$ cat src/rtl/lix_pkg.sv
// Shared sizing helpers for the lix pipeline-tail blocks.
package lix_pkg;

  localparam int unsigned LIX_PTR_W_MIN = 1;

  function automatic int unsigned LIX_CNT_W(input int unsigned d);
    return $clog2(d) + 1;
  endfunction

  function automatic int unsigned LIX_PTR_W(input int unsigned d);
    return (d > 1) ? $clog2(d) : LIX_PTR_W_MIN;
  endfunction

endpackage

$ cat src/rtl/lix_fifo_sc.sv
// Single-clock circular FIFO with occupancy count; push+pop at full is legal.
module lix_fifo_sc
  import lix_pkg::*;
#(
  parameter int unsigned W = 32,
  parameter int unsigned D = 4
) (
  input  logic                    clk_i,
  input  logic                    rst_i,
  input  logic                    push_i,
  input  logic                    pop_i,
  input  logic [W-1:0]            wdata_i,
  output logic [W-1:0]            rdata_o,
  output logic [LIX_CNT_W(D)-1:0] cnt_o
);

  localparam int unsigned PW = LIX_PTR_W(D);
  localparam int unsigned CW = LIX_CNT_W(D);

  logic [W-1:0]  mem_q [D];
  logic [PW-1:0] wr_ptr_q, wr_ptr_d;
  logic [PW-1:0] rd_ptr_q, rd_ptr_d;
  logic [CW-1:0] cnt_q, cnt_d;

  // D is a power of two, so pointer overflow is the modulo-D wrap.
  always_comb begin
    wr_ptr_d = wr_ptr_q;
    rd_ptr_d = rd_ptr_q;
    cnt_d    = cnt_q;
    if (push_i) wr_ptr_d = wr_ptr_q + PW'(1);
    if (pop_i)  rd_ptr_d = rd_ptr_q + PW'(1);
    unique case ({push_i, pop_i})
      2'b10:   cnt_d = cnt_q + CW'(1);
      2'b01:   cnt_d = cnt_q - CW'(1);
      default: cnt_d = cnt_q;
    endcase
  end

  always_ff @(posedge clk_i) begin
    if (rst_i) begin
      wr_ptr_q <= '0;
      rd_ptr_q <= '0;
      cnt_q    <= '0;
    end else begin
      wr_ptr_q <= wr_ptr_d;
      rd_ptr_q <= rd_ptr_d;
      cnt_q    <= cnt_d;
    end
  end

  always_ff @(posedge clk_i) begin
    if (push_i) mem_q[wr_ptr_q] <= wdata_i;
  end

  assign rdata_o = mem_q[rd_ptr_q];
  assign cnt_o   = cnt_q;

endmodule

$ cat src/rtl/lix_reg.sv
// Enable-gated register stage with synchronous clear.
module lix_reg #(
  parameter int unsigned W = 1
) (
  input  logic         clk_i,
  input  logic         rst_i,
  input  logic         en_i,
  input  logic [W-1:0] d_i,
  output logic [W-1:0] q_o
);

  logic [W-1:0] q_q, q_d;

  always_comb begin
    q_d = q_q;
    if (en_i) q_d = d_i;
  end

  always_ff @(posedge clk_i) begin
    if (rst_i) q_q <= '0;
    else       q_q <= q_d;
  end

  assign q_o = q_q;

endmodule

$ cat src/rtl/lix_shr_rx.sv
// Receive end of an enable-gated pipeline: drives the stall enable, tracks
// issue valids in a shadow chain and captures tail words into an output FIFO.
module lix_shr_rx
  import lix_pkg::*;
#(
  parameter int unsigned W = 32,
  parameter int unsigned N = 2,
  parameter int unsigned D = 4
) (
  input  logic                    clk_i,
  input  logic                    rst_i,
  input  logic                    i_vld,
  input  logic [W-1:0]            i_z,
  input  logic                    i_flush,
  output logic                    o_en,
  output logic                    o_vld,
  output logic [W-1:0]            o_z,
  input  logic                    i_rdy,
  output logic [LIX_CNT_W(D)-1:0] o_cnt,
  output logic                    o_busy
);

  localparam int unsigned CW = LIX_CNT_W(D);
  localparam logic [CW-1:0] CNT_FULL = CW'(D);

  logic         clr;
  logic [N:0]   s;
  logic         push;
  logic         pop;
  logic [CW-1:0] cnt;

  assign clr  = rst_i | i_flush;
  assign s[0] = i_vld;

  for (genvar k = 0; k < N; k++) begin : g_shadow
    lix_reg #(.W(1)) u_stage (
      .clk_i (clk_i),
      .rst_i (clr),
      .en_i  (o_en),
      .d_i   (s[k]),
      .q_o   (s[k+1])
    );
  end

  // Capture on the edge that overwrites the tail, so each word lands once.
  assign o_vld = (cnt != '0);
  assign pop   = o_vld & i_rdy;
  assign o_en  = (cnt != CNT_FULL) | pop;
  assign push  = s[N] & o_en;

  lix_fifo_sc #(.W(W), .D(D)) u_fifo (
    .clk_i   (clk_i),
    .rst_i   (clr),
    .push_i  (push),
    .pop_i   (pop),
    .wdata_i (i_z),
    .rdata_o (o_z),
    .cnt_o   (cnt)
  );

  assign o_cnt  = cnt;
  assign o_busy = (|s[N:1]) | o_vld;

endmodule
$ cat config.mk
export PLATFORM = ihp-sg13g2
export DESIGN_NAME = lix_shr_rx
export DESIGN_NICKNAME = d
export VERILOG_FILES = /design/src/rtl/lix_pkg.sv /design/src/rtl/lix_fifo_sc.sv /design/src/rtl/lix_reg.sv /design/src/rtl/lix_shr_rx.sv
export SDC_FILE = /design/constraint.sdc
export NUM_CORES = 1
export LEC_CHECK = 0
export BUFFER_PORTS_ARGS = -buffer_cell sg13g2_buf_2
export CORE_ASPECT_RATIO = 1.4
export CORE_MARGIN = 20
export CORE_UTILIZATION = 47
export CTS_CLUSTER_SIZE = 5
export DETAILED_ROUTE_END_ITERATION = 16
export GPL_ROUTABILITY_DRIVEN = 0
export HOLD_SLACK_MARGIN = 0.02
export MAX_ROUTING_LAYER = Metal4
export PLACE_DENSITY = 0.68
export REMOVE_ABC_BUFFERS = 1
export SLEW_MARGIN = 25
export SYNTH_ARGS = -nofsm -noshare
export SYNTH_HDL_FRONTEND = slang
export SYNTH_SLANG_ARGS = --single-unit
$ cat constraint.sdc
create_clock -name clk_i -period 1.35 [get_ports clk_i]
set_input_delay 0.2025 -clock clk_i [delete_from_list [all_inputs] [get_ports clk_i]]
set_output_delay 0.2025 -clock clk_i [all_outputs]
set_load 0.05 [all_outputs]
==> summary.txt, run 1 <==
Global routing
  – Initial antenna violation count: 0
  – Largest net degree at the start of global routing: 17
  – GRT overflow: 0
  – First-pass GRT wire length: ~30000 µm
  – Tot GR Track Use: under 10%
  – Vias in the first global route: 4305

Routing
  – Routed wire length: 19000 µm
  – WL Metal2: 11100 µm
  – Metal3 WL: approximately 7700 µm
  – Drt initial violations: between 90 and 100
  – DRT Pass-1 Iters: 4
  – Drt wl/cell: between 20 and 30 µm
  – DRC Markers: 0
  – Routed Antenna Nets: 0
  – DR vias: roughly 3600
  – Routed length on Metal4: slightly above 90 µm
  – Vias/cell: between 5 and 6

Timing
  – Max Transition Viols Final: 0
  – Slew margin rel.: between 90 and 100%
  – Minimum clock period: 1.33 ns
  – Final Cycle Share: between 90% and 100%
  – Fmax: about 750 MHz
  – Max-fanout violation count: 1
  – RSZ-0062 raised after global routing: yes
  – Slew at the pin closest to its max-slew limit: roughly 0.23 ns
  – Final hold slack: around 0.051 ns
  – Hold Vio Cnt, Final: 0
  – Setup TNS: 0 ns
  – # setup viols final: 0
  – Final Skew: about 0.0091 ns

Power
  – LEAKAGE: ~0.64 µW
  – Pwr/cell area: approximately 820 nW/µm²
  – Power Total: roughly 12000 µW
  – Peak supply drop: 0.0123 V

Logic synthesis
  – Post-synthesis mux area share: around a third
  – Most frequent cell after synthesis: dfrbpq_1
  – Top_reg_cell synth: dfrbpq_1
  – Netlist Area Pre-Place: approximately 11000 µm²
  – Syn Area/Cell: 29.6 µm²
  – Post-synth cell types: 29
  – Post-synth top area cell: dfrbpq_1
  – Cells after Synth: 382
  – Top cell type's share of synthesized area: 60.1%
  – Post-synthesis sequential element count: ~140
  – Post-synthesis sequential area ratio: about three fifths
  – Synth top area cells: dfrbpq_1, mux2_1, mux4_1
  – Largest family of logic cells by synthesized area: multiplexers
  – Area fraction in and, or, nand and nor cells after synthesis: roughly 3%
  – Post-synthesis compound-gate area fraction: 1.01%
  – Xor/xnor share of the synthesized area: less than 1%
  – Synth warn: 1
  – Commonest cells post-synth: dfrbpq_1, mux2_1, mux4_1

Floorplan
  – Die Span Y: ~220 µm
  – Die Width: around 170 µm
  – Row count: 47
  – Number of top-level pins: 75
  – Core box area: 23200 µm²
  – TAP cells: 0
  – Initial Util: between 40% and 50%
  – Total Die Area: ~38000 µm²

Setup path
  – Crit path DAT: around 1.1 ns
  – CP Max Fanout: 7
  – Worst Setup Start Kind: register
  – CP Class: reg -> out
  – Slowest stage delay, CP: roughly 0.26 ns
  – CP dominant cell by count: buf_8
  – Critical-path cell list: buf_8 > buf_8 > mux4_1 > buf_8
  – Req. time, crit path: between 1 and 1.5 ns
  – Critical path's slowest cell: mux4_1
  – CP Capture Type: output port

Placed design
  – Port-buffer cells: 74
  – Cells after DPL: between 600 and 700
  – DP Wirelength: approximately 14000 µm

Finish
  – Total Nets Final: 699
  – Number of diodes: 0
  – Non-filler instance count after layout: about 670
  – Area growth syn-to-layout: 31.8%
  – Layout Utilization: 64.3%
  – Share of cells above drive strength 1: approximately 23%

Flow run
  – Max-cap violation count: 0

Clocking
  – Clock Sink Count: ~140
  – Clock Latency Late Sink: around 0.37 ns
  – Clk Tree Root Cell: buf_8
  – CTS tree: done
  – H-tree depth: 5
  – Clock buffer depth: 3
  – CTS Buf Count: 49
  – Clock Pin Slew Worst Setup and Hold Paths: about 0.020 ns

Outcome
  – Failing checks: fanout limit
  – Outcome: finished with violations

Hold path
  – Min-delay worst type: in -> reg
metrics by stage:
stage / setup slack, ns / cell area (µm²)
after floorplan: -1.15 / 11900
after global placement: 0.104 / 13000
after detailed placement: 0.0647 / 13000
after CTS: -0.0265 / 14800
after global routing: -0.0579 / 14900
final: 0.0158 / 14900
cell usage in the layout, fill, tap and decap left out:
master           n
o21ai_1          1
nor2_1           6
nor2b_1          3
tiehi          139
nor3_2           3
dfrbpq_1       137
nor2_2           1
dfrbpq_2         2
inv_1           14
buf_1           20
nand3_1          4
nand4_1          2
a221oi_1         2
nand2_1          5
dlygate4sd3_1    1
and4_1           2
a21o_1           1
nand2_2          1
xnor2_1          1
xor2_1           3
buf_4           30
nor2b_2          1
buf_16          17
mux2_1         129
nand2b_1         1
or3_1            2
a21oi_1          7
buf_2           55
or2_1            2
mux4_1          32
nor4_1           1
buf_8           46
power by group:
| part | switching, µW | internal (µW) | total, µW |
|---|---|---|---|
| clock | 1460 | 3530 | 4990 |
| sequential | 128 | 5900 | 6030 |
| combinational | 622 | 581 | 1200 |
kinds of logic after synthesis:
logic type,Yosys count
XOR/XNOR,4
AO/OA/AOI/OAI,11
other,1
buffers and inverters,32
multiplexers,161
AND/OR/NAND/NOR,34
flip-flops,139
flip-flops by register name, summed over array words and instances, names as in the netlist, named ones only:
register	count
u_fifo.wr_ptr_q	2
u_fifo.rd_ptr_q	2
u_fifo.cnt_o	3
g_shadow.u_stage.q_o	2
u_fifo.mem_q	128
worst max-delay path, delay by kind of cell (launching register included):
family	cells	cell delay [ns]
buf+inv	3	0.31
mux	1	0.26
flops	1	0.20
final timing paths:
check | start | to | slack [ns] | cells past startpoint
min | i_z[29] | u_fifo.mem_q[2][29] | 0.05 | 2
min reg2reg | u_fifo.mem_q[3][7] | u_fifo.mem_q[3][7] | 0.31 | 1
max | register | o_z[11] | 0.02 | 4
max reg2reg | u_fifo.cnt_o[2] | u_fifo.mem_q[0][8] | 0.11 | 6
per-layer routing:
metal	global-route usage, %	part of all wire (%)
Metal2	17.9	59
Metal3	10.6	41
Metal4	0	0.48
Metal5	-	0
cell type report:
cell class	count	area, µm²
Clock buffer	49	1500
Clock inverter	11	59.9
Fill cell	1059	8270
Inverter	3	16.3
Multi-Input combinational cell	210	4070
Sequential cell	139	6810
Tie cell	139	1010
Timing Repair Buffer	120	1450
what timing repair did:
action / in CTS / in global routing
gates resized for setup: 42 / 7
endpoints found under the hold margin: 1 / 0
endpoints found under the setup margin: 33 / 33
setup buffers: 0 / 4
pin swaps: 1 / 1
hold buffers: 1 / 0
Note: power is estimated with default switching activity, not from simulation.
==> inputs of run 2 (changes only) <==
--- a/config.mk
+++ b/config.mk
@@ -7,4 +7,5 @@
 export LEC_CHECK = 0
 export BUFFER_PORTS_ARGS = -buffer_cell sg13g2_buf_2
+export CAP_MARGIN = 10
 export CORE_ASPECT_RATIO = 1.4
 export CORE_MARGIN = 20
@@ -13,4 +14,5 @@
 export DETAILED_ROUTE_END_ITERATION = 16
 export GPL_ROUTABILITY_DRIVEN = 0
+export GPL_TIMING_DRIVEN = 0
 export HOLD_SLACK_MARGIN = 0.02
 export MAX_ROUTING_LAYER = Metal4
==> constraint.sdc (replaced) <==
create_clock -name clk_i -period 1.35 [get_ports clk_i]
set_input_delay 0.2025 -clock clk_i [delete_from_list [all_inputs] [get_ports clk_i]]
set_output_delay 0.2025 -clock clk_i [all_outputs]
set_load 0.02 [all_outputs]
==> summary.txt, run 2 (synthesized netlist as in run 1, its figures left out) <==
Outcome
  – Outcome: finished with violations (unchanged)
  – Failing checks: fanout limit (unchanged)

Setup path
  – CP Max Fanout: 8 (was 7)
  – Worst path bufs/invs: 3 (unchanged)
  – Crit path DAT: 1.14 ns (was 1.13 ns)
  – Crit Reg-Reg Startpoint: u_fifo.cnt_o[1] (was u_fifo.cnt_o[2])
  – Worst Setup Start Kind: register (unchanged)
  – CP Class: reg -> out (unchanged)
  – Reg2reg setup slack: 0.10 ns (was 0.11 ns)
  – CP top delay family: buffers and inverters (unchanged)
  – CP Capture Type: output port (unchanged)
  – Critical-path cell list: buf_16 > buf_16 > mux4_1 > buf_8 (was buf_8 > buf_8 > mux4_1 > buf_8)
  – CP dominant cell by count: buf_16 (was buf_8)
  – Slowest stage delay, CP: 0.26 ns (about the same)
  – Req. time, crit path: 1.15 ns (about the same)
  – Critical path's slowest cell: mux4_1 (unchanged)

Timing
  – Final Skew: 0.00728 ns (was 0.00907 ns)
  – Hold Vio Cnt, Final: 0 (unchanged)
  – Final Cycle Share: 99.5% (was 98.8%)
  – Final hold slack: 0.0491 ns (was 0.0515 ns)
  – Fin worst setup slack: 0.00624 ns (was 0.0158 ns)
  – Minimum clock period: 1.34 ns (was 1.33 ns)
  – RSZ-0062 raised after global routing: yes (unchanged)
  – Fmax: 744 MHz (was 750 MHz)
  – Max Transition Viols Final: 0 (unchanged)
  – Slew at the pin closest to its max-slew limit: 0.177 ns (was 0.227 ns)
  – Setup TNS: 0 ns (unchanged)
  – Max-fanout violation count: 1 (unchanged)
  – Slew margin rel.: 93.0% (was 90.9%)
  – # setup viols final: 0 (unchanged)

Floorplan
  – Number of top-level pins: 75 (unchanged)
  – TAP cells: 0 (unchanged)
  – Core box area: 23200 µm² (unchanged)
  – Die Span Y: 224 µm (unchanged)
  – Die Width: 171 µm (unchanged)
  – Row count: 47 (unchanged)
  – Initial Util: 48.8% (unchanged)
  – Total Die Area: 38300 µm² (unchanged)

Global routing
  – Vias in the first global route: 4261 (was 4305)
  – Metal4 usage: 0.0694% (was 0%)
  – Metal3 Resource Use GR: 10.8% (was 10.6%)
  – Initial antenna violation count: 0 (unchanged)
  – Largest net degree at the start of global routing: 17 (unchanged)
  – Gr busiest metal: Metal2 (unchanged)
  – First-pass GRT wire length: 30500 µm (was 29900 µm)
  – Tot GR Track Use: 9.90% (was 9.61%)
  – Routing usage on Metal2: 18.6% (was 17.9%)
  – GRT overflow: 0 (unchanged)

Placed design
  – DP Wirelength: 13800 µm (was 14100 µm)
  – Placed cell area: 12800 µm² (was 13000 µm²)
  – Pre-CTS setup slack: -0.698 ns (was 0.0647 ns)
  – Port-buffer cells: 74 (unchanged)

Hold path
  – Critical hold path startpoint: i_z[3] (was i_z[29])
  – Min-delay worst type: in -> reg (unchanged)

Finish
  – Largest Register: u_fifo.mem_q (unchanged)
  – Total Nets Final: 699 (unchanged)
  – Area growth syn-to-layout: 33.5% (was 31.8%)
  – Leading cell type in the layout, fill and taps excluded: tiehi (unchanged)
  – Largest register FFs: 128 (unchanged)
  – Number of diodes: 0 (unchanged)
  – Share of cells above drive strength 1: 25.2% (was 23.2%)
  – Most frequent cells in the layout: tiehi, dfrbpq_1, mux2_1, buf_2, buf_8 (unchanged)
  – Post-route cell area: 15100 µm² (was 14900 µm²)

Routing
  – DRC Markers: 0 (unchanged)
  – Routed wire length: 19500 µm (was 19000 µm)
  – Drt wl/cell: 29.0 µm (was 28.3 µm)
  – DRT Pass-1 Iters: 4 (unchanged)
  – Vias/cell: 5.49 (was 5.43)
  – DR vias: 3683 (was 3644)
  – Drt initial violations: 98 (unchanged)
  – Routed Antenna Nets: 0 (unchanged)

Clocking
  – Clock Sink Count: 139 (unchanged)
  – CTS Buf Count: 49 (unchanged)
  – CTS tree: done (unchanged)
  – H-tree depth: 5 (unchanged)
  – Clock buffer depth: 3 (unchanged)
  – Clk Tree Root Cell: buf_8 (unchanged)
  – Clock Latency Late Sink: 0.37 ns (about the same)
  – Clock Pin Slew Worst Setup and Hold Paths: 0.02 ns (about the same)

Power
  – Pwr/cell area: 792 nW/µm² (was 819 nW/µm²)
  – Peak supply drop: 0.0110 V (was 0.0123 V)
  – LEAKAGE: 0.637 µW (was 0.644 µW)
  – Power Total: 12000 µW (was 12200 µW)

Flow run
  – Max-cap violation count: 0 (unchanged)
==> run 2: cell types whose count changed in the layout (fill, tap and decap cells not counted), sizes merged <==
cell / delta
buf: -1
dlygate4sd3: +1
==> run 2: timing repair <==
item | CTS | global route
gates resized for setup | 73 | 15
setup buffers | 6 | 6
hold endpoints to repair | 1 | 1
endpoints found under the setup margin | 156 | 106
cloned | 0 | 0
pin swaps | 1 | 3
hold buffers | 1 | 1
==> run 2: metal layers <==
layer | routed length (µm) | up-vias
Metal1 | - | 2001
Metal2 | 11300 | 1666
Metal3 | 8060 | 16
Metal4 | 88 | 0
Metal5 | 0 | -
==> run 2: where the power goes <==
group / internal, µW / switching, µW
Sequential: 5900 / 119
Clock: 3530 / 1490
Combinational: 540 / 385
Total: 9980 / 1990
==> run 2: worst paths after layout <==
| check | to | depth (start not counted) |
|---|---|---|
| setup / recovery | o_z[14] | 4 |
| hold / removal | u_fifo.mem_q[2][3] | 2 |
| setup reg to reg | u_fifo.mem_q[3][22] | 7 |
| hold reg to reg | u_fifo.mem_q[2][12] | 1 |
==> run 2: cell type report <==
cell class	instances	area (µm²)
inverters	3	16.3
tie cells	139	1010
clock buffers	49	1500
clock inverters	11	59.9
fillers	1059	8080
multi-input cells	210	4080
repair buffers	120	1630
flip-flops and latches	139	6820
==> run 2: stage by stage <==
stage | utilization (%) | std cells
detailed placement | 55.4 | 601
global placement | 54.2 | 565
CTS | 64.3 | 665
floorplan | - | 491
finish | 65.2 | 671
global route | 65.2 | 671
==> run 2: worst register-to-register path: stages, from the launching register on <==
cell      delay (ns)
dfrbpq_2        0.21
buf_8           0.09
nor2_2          0.05
a21o_2          0.18
nor3_2          0.08
buf_4           0.13
buf_2           0.18
mux2_1          0.20
==> inputs of run 3 (changes only) <==
Settings changed: CORE_UTILIZATION 47 to 40, PLACE_DENSITY 0.68 to unset, PLACE_DENSITY_LB_ADDON set to 0.12.
==> summary.txt, run 3 (synthesized netlist as in run 1, its figures left out) <==
Outcome
  – Outcome: finished with violations (unchanged)
  – Failing checks: fanout limit, setup timing (was fanout limit)

Routing
  – DRC Markers: 0 (unchanged)
  – Drt wl/cell: 29.2 µm (was 29.0 µm)
  – DRT Pass-1 Iters: 4 (unchanged)
  – Drt initial violations: 120 (was 98)
  – Routed wire length: 19800 µm (was 19500 µm)
  – DR vias: 3733 (was 3683)
  – Routed Antenna Nets: 0 (unchanged)
  – Vias/cell: 5.51 (was 5.49)

Timing
  – Fmax: 735 MHz (was 744 MHz)
  – Slew at the pin closest to its max-slew limit: 0.171 ns (was 0.177 ns)
  – Setup TNS: -0.0129 ns (was 0 ns)
  – Final Skew: 0.00512 ns (was 0.00728 ns)
  – RSZ-0062 raised after global routing: yes (unchanged)
  – Max Transition Viols Final: 0 (unchanged)
  – Fin worst setup slack: -0.0103 ns (was 0.00624 ns)
  – Final Cycle Share: 101% (was 99.5%)
  – Max-fanout violation count: 1 (unchanged)
  – Slew margin rel.: 93.2% (was 93.0%)
  – Hold Vio Cnt, Final: 0 (unchanged)
  – # setup viols final: 2 (was 0)
  – Minimum clock period: 1.36 ns (was 1.34 ns)

Hold path
  – Critical hold path startpoint: i_z[17] (was i_z[3])
  – Min-delay worst type: in -> reg (unchanged)

Flow run
  – Max-cap violation count: 0 (unchanged)

Placed design
  – DP Wirelength: 14100 µm (was 13800 µm)
  – Port-buffer cells: 74 (unchanged)
  – Pre-CTS setup slack: -0.683 ns (was -0.698 ns)
  – Cells after DPL: 601 (unchanged)

Clocking
  – Clock Pin Slew Worst Setup and Hold Paths: 0.02 ns (about the same)
  – Clock buffer depth: 3 (unchanged)
  – H-tree depth: 5 (unchanged)
  – Clock Latency Late Sink: 0.36 ns (was 0.37 ns)
  – Clock Sink Count: 139 (unchanged)
  – CTS Buf Count: 49 (unchanged)
  – Clk Tree Root Cell: buf_8 (unchanged)
  – CTS tree: done (unchanged)

Floorplan
  – Initial Util: 41.5% (was 48.8%)
  – TAP cells: 0 (unchanged)
  – Die Span Y: 239 µm (was 224 µm)
  – Row count: 51 (was 47)
  – Number of top-level pins: 75 (unchanged)
  – Core box area: 27300 µm² (was 23200 µm²)
  – Die Width: 182 µm (was 171 µm)
  – Total Die Area: 43600 µm² (was 38300 µm²)

Finish
  – Non-filler instance count after layout: 678 (was 671)
  – Multi-input gate area: 4080 µm² (unchanged)
  – Largest register FFs: 128 (unchanged)
  – Area growth syn-to-layout: 34.0% (was 33.5%)
  – Layout Utilization: 55.6% (was 65.2%)
  – Leading cell type in the layout, fill and taps excluded: tiehi (unchanged)
  – Share of cells above drive strength 1: 25.2% (about the same)
  – Register area: 6820 µm² (unchanged)
  – Most frequent cells in the layout: tiehi, dfrbpq_1, mux2_1, buf_2, buf_8 (unchanged)
  – Largest Register: u_fifo.mem_q (unchanged)
  – Total Nets Final: 706 (was 699)
  – Fill cell count: 1393 (was 1059)
  – Number of diodes: 0 (unchanged)

Setup path
  – Crit path DAT: 1.16 ns (was 1.14 ns)
  – CP Max Fanout: 3 (was 8)
  – Crit Reg-Reg Startpoint: u_fifo.cnt_o[0] (was u_fifo.cnt_o[1])
  – CP Capture Type: output port (unchanged)
  – Worst Setup Start Kind: register (unchanged)
  – Req. time, crit path: 1.15 ns (about the same)
  – CP Class: reg -> out (unchanged)

Power
  – Power Total: 11900 µW (was 12000 µW)
  – Peak supply drop: 0.0141 V (was 0.0110 V)
  – Clk pwr share: 42.0% (was 41.9%)
  – LEAKAGE: 0.889 µW (was 0.637 µW)
  – Cell internal pwr: 9940 µW (was 9980 µW)
  – Logic pwr share: 7.4% (was 7.7%)
  – Sw Ratio: 16.5% (was 16.6%)
  – Pwr/cell area: 784 nW/µm² (was 792 nW/µm²)
  – Reg power frac: 50.6% (was 50.3%)
  – Switching pwr: 1960 µW (was 1990 µW)

Global routing
  – GRT overflow: 0 (unchanged)
  – Largest net degree at the start of global routing: 17 (unchanged)
  – Tot GR Track Use: 8.67% (was 9.90%)
  – First-pass GRT wire length: 30600 µm (was 30500 µm)
  – Vias in the first global route: 4277 (was 4261)
  – Initial antenna violation count: 0 (unchanged)
==> run 3: per-stage QoR <==
stage               area [µm²]  hold WS [ns]
floorplan                11900         0.286
global placement         12600         0.306
detailed placement       12800         0.307
CTS                      15000        0.0242
global route             15200        0.0231
finish                   15200        0.0518
==> run 3: worst max-delay path, cell delays in order, from the launching register on <==
cell and delay, ns:
dfrbpq_2 0.24, buf_2 0.11, buf_8 0.08, mux4_1 0.25, buf_2 0.12
==> run 3: area by class of cell <==
class / instances / share of cell area, %
multi-input combinational: 210 / 26.8
timing repair buffer: 127 / 11.2
inverter: 3 / 0.108
clock inverter: 11 / 0.394
clock buffer: 49 / 9.91
sequential: 139 / 44.9
tie: 139 / 6.65
==> run 3: final timing paths <==
| check | endpoint | slack, ns | cells past startpoint |
|---|---|---|---|
| max | o_z[18] | -0.01 | 4 |
| min | u_fifo.mem_q[3][17] | 0.05 | 2 |
| max reg2reg | u_fifo.mem_q[3][16] | 0.08 | 7 |
| min reg2reg | g_shadow[0].u_stage.q_o | 0.31 | 2 |
==> run 3: repair_timing <==
item                                    4_1_cts  5_1_grt
gates resized for setup                      81       14
hold endpoints to repair                      1        0
pin swaps                                     1        4
setup buffers                                 8       11
endpoints found under the setup margin      154      109
hold buffers                                  1        0
==> run 3: power by group through the flow <==
stage | clock network (µW) | registers, µW | logic [µW]
floorplan | 0 | 6020 | 561
global placement | 0 | 6050 | 842
detailed placement | 0 | 6060 | 847
CTS | 5080 | 6020 | 883
global route | 5270 | 6050 | 957
finish | 5000 | 6020 | 881
==> run 3: routing by layer <==
metal / routed length [µm] / vias to the layer above / track usage [%]
Metal5: 0 / - / -
Metal4: 91 / 0 / 0
Metal3: 9040 / 30 / 10.4
Metal2: 10700 / 1683 / 15.2
Metal1: - / 2020 / -
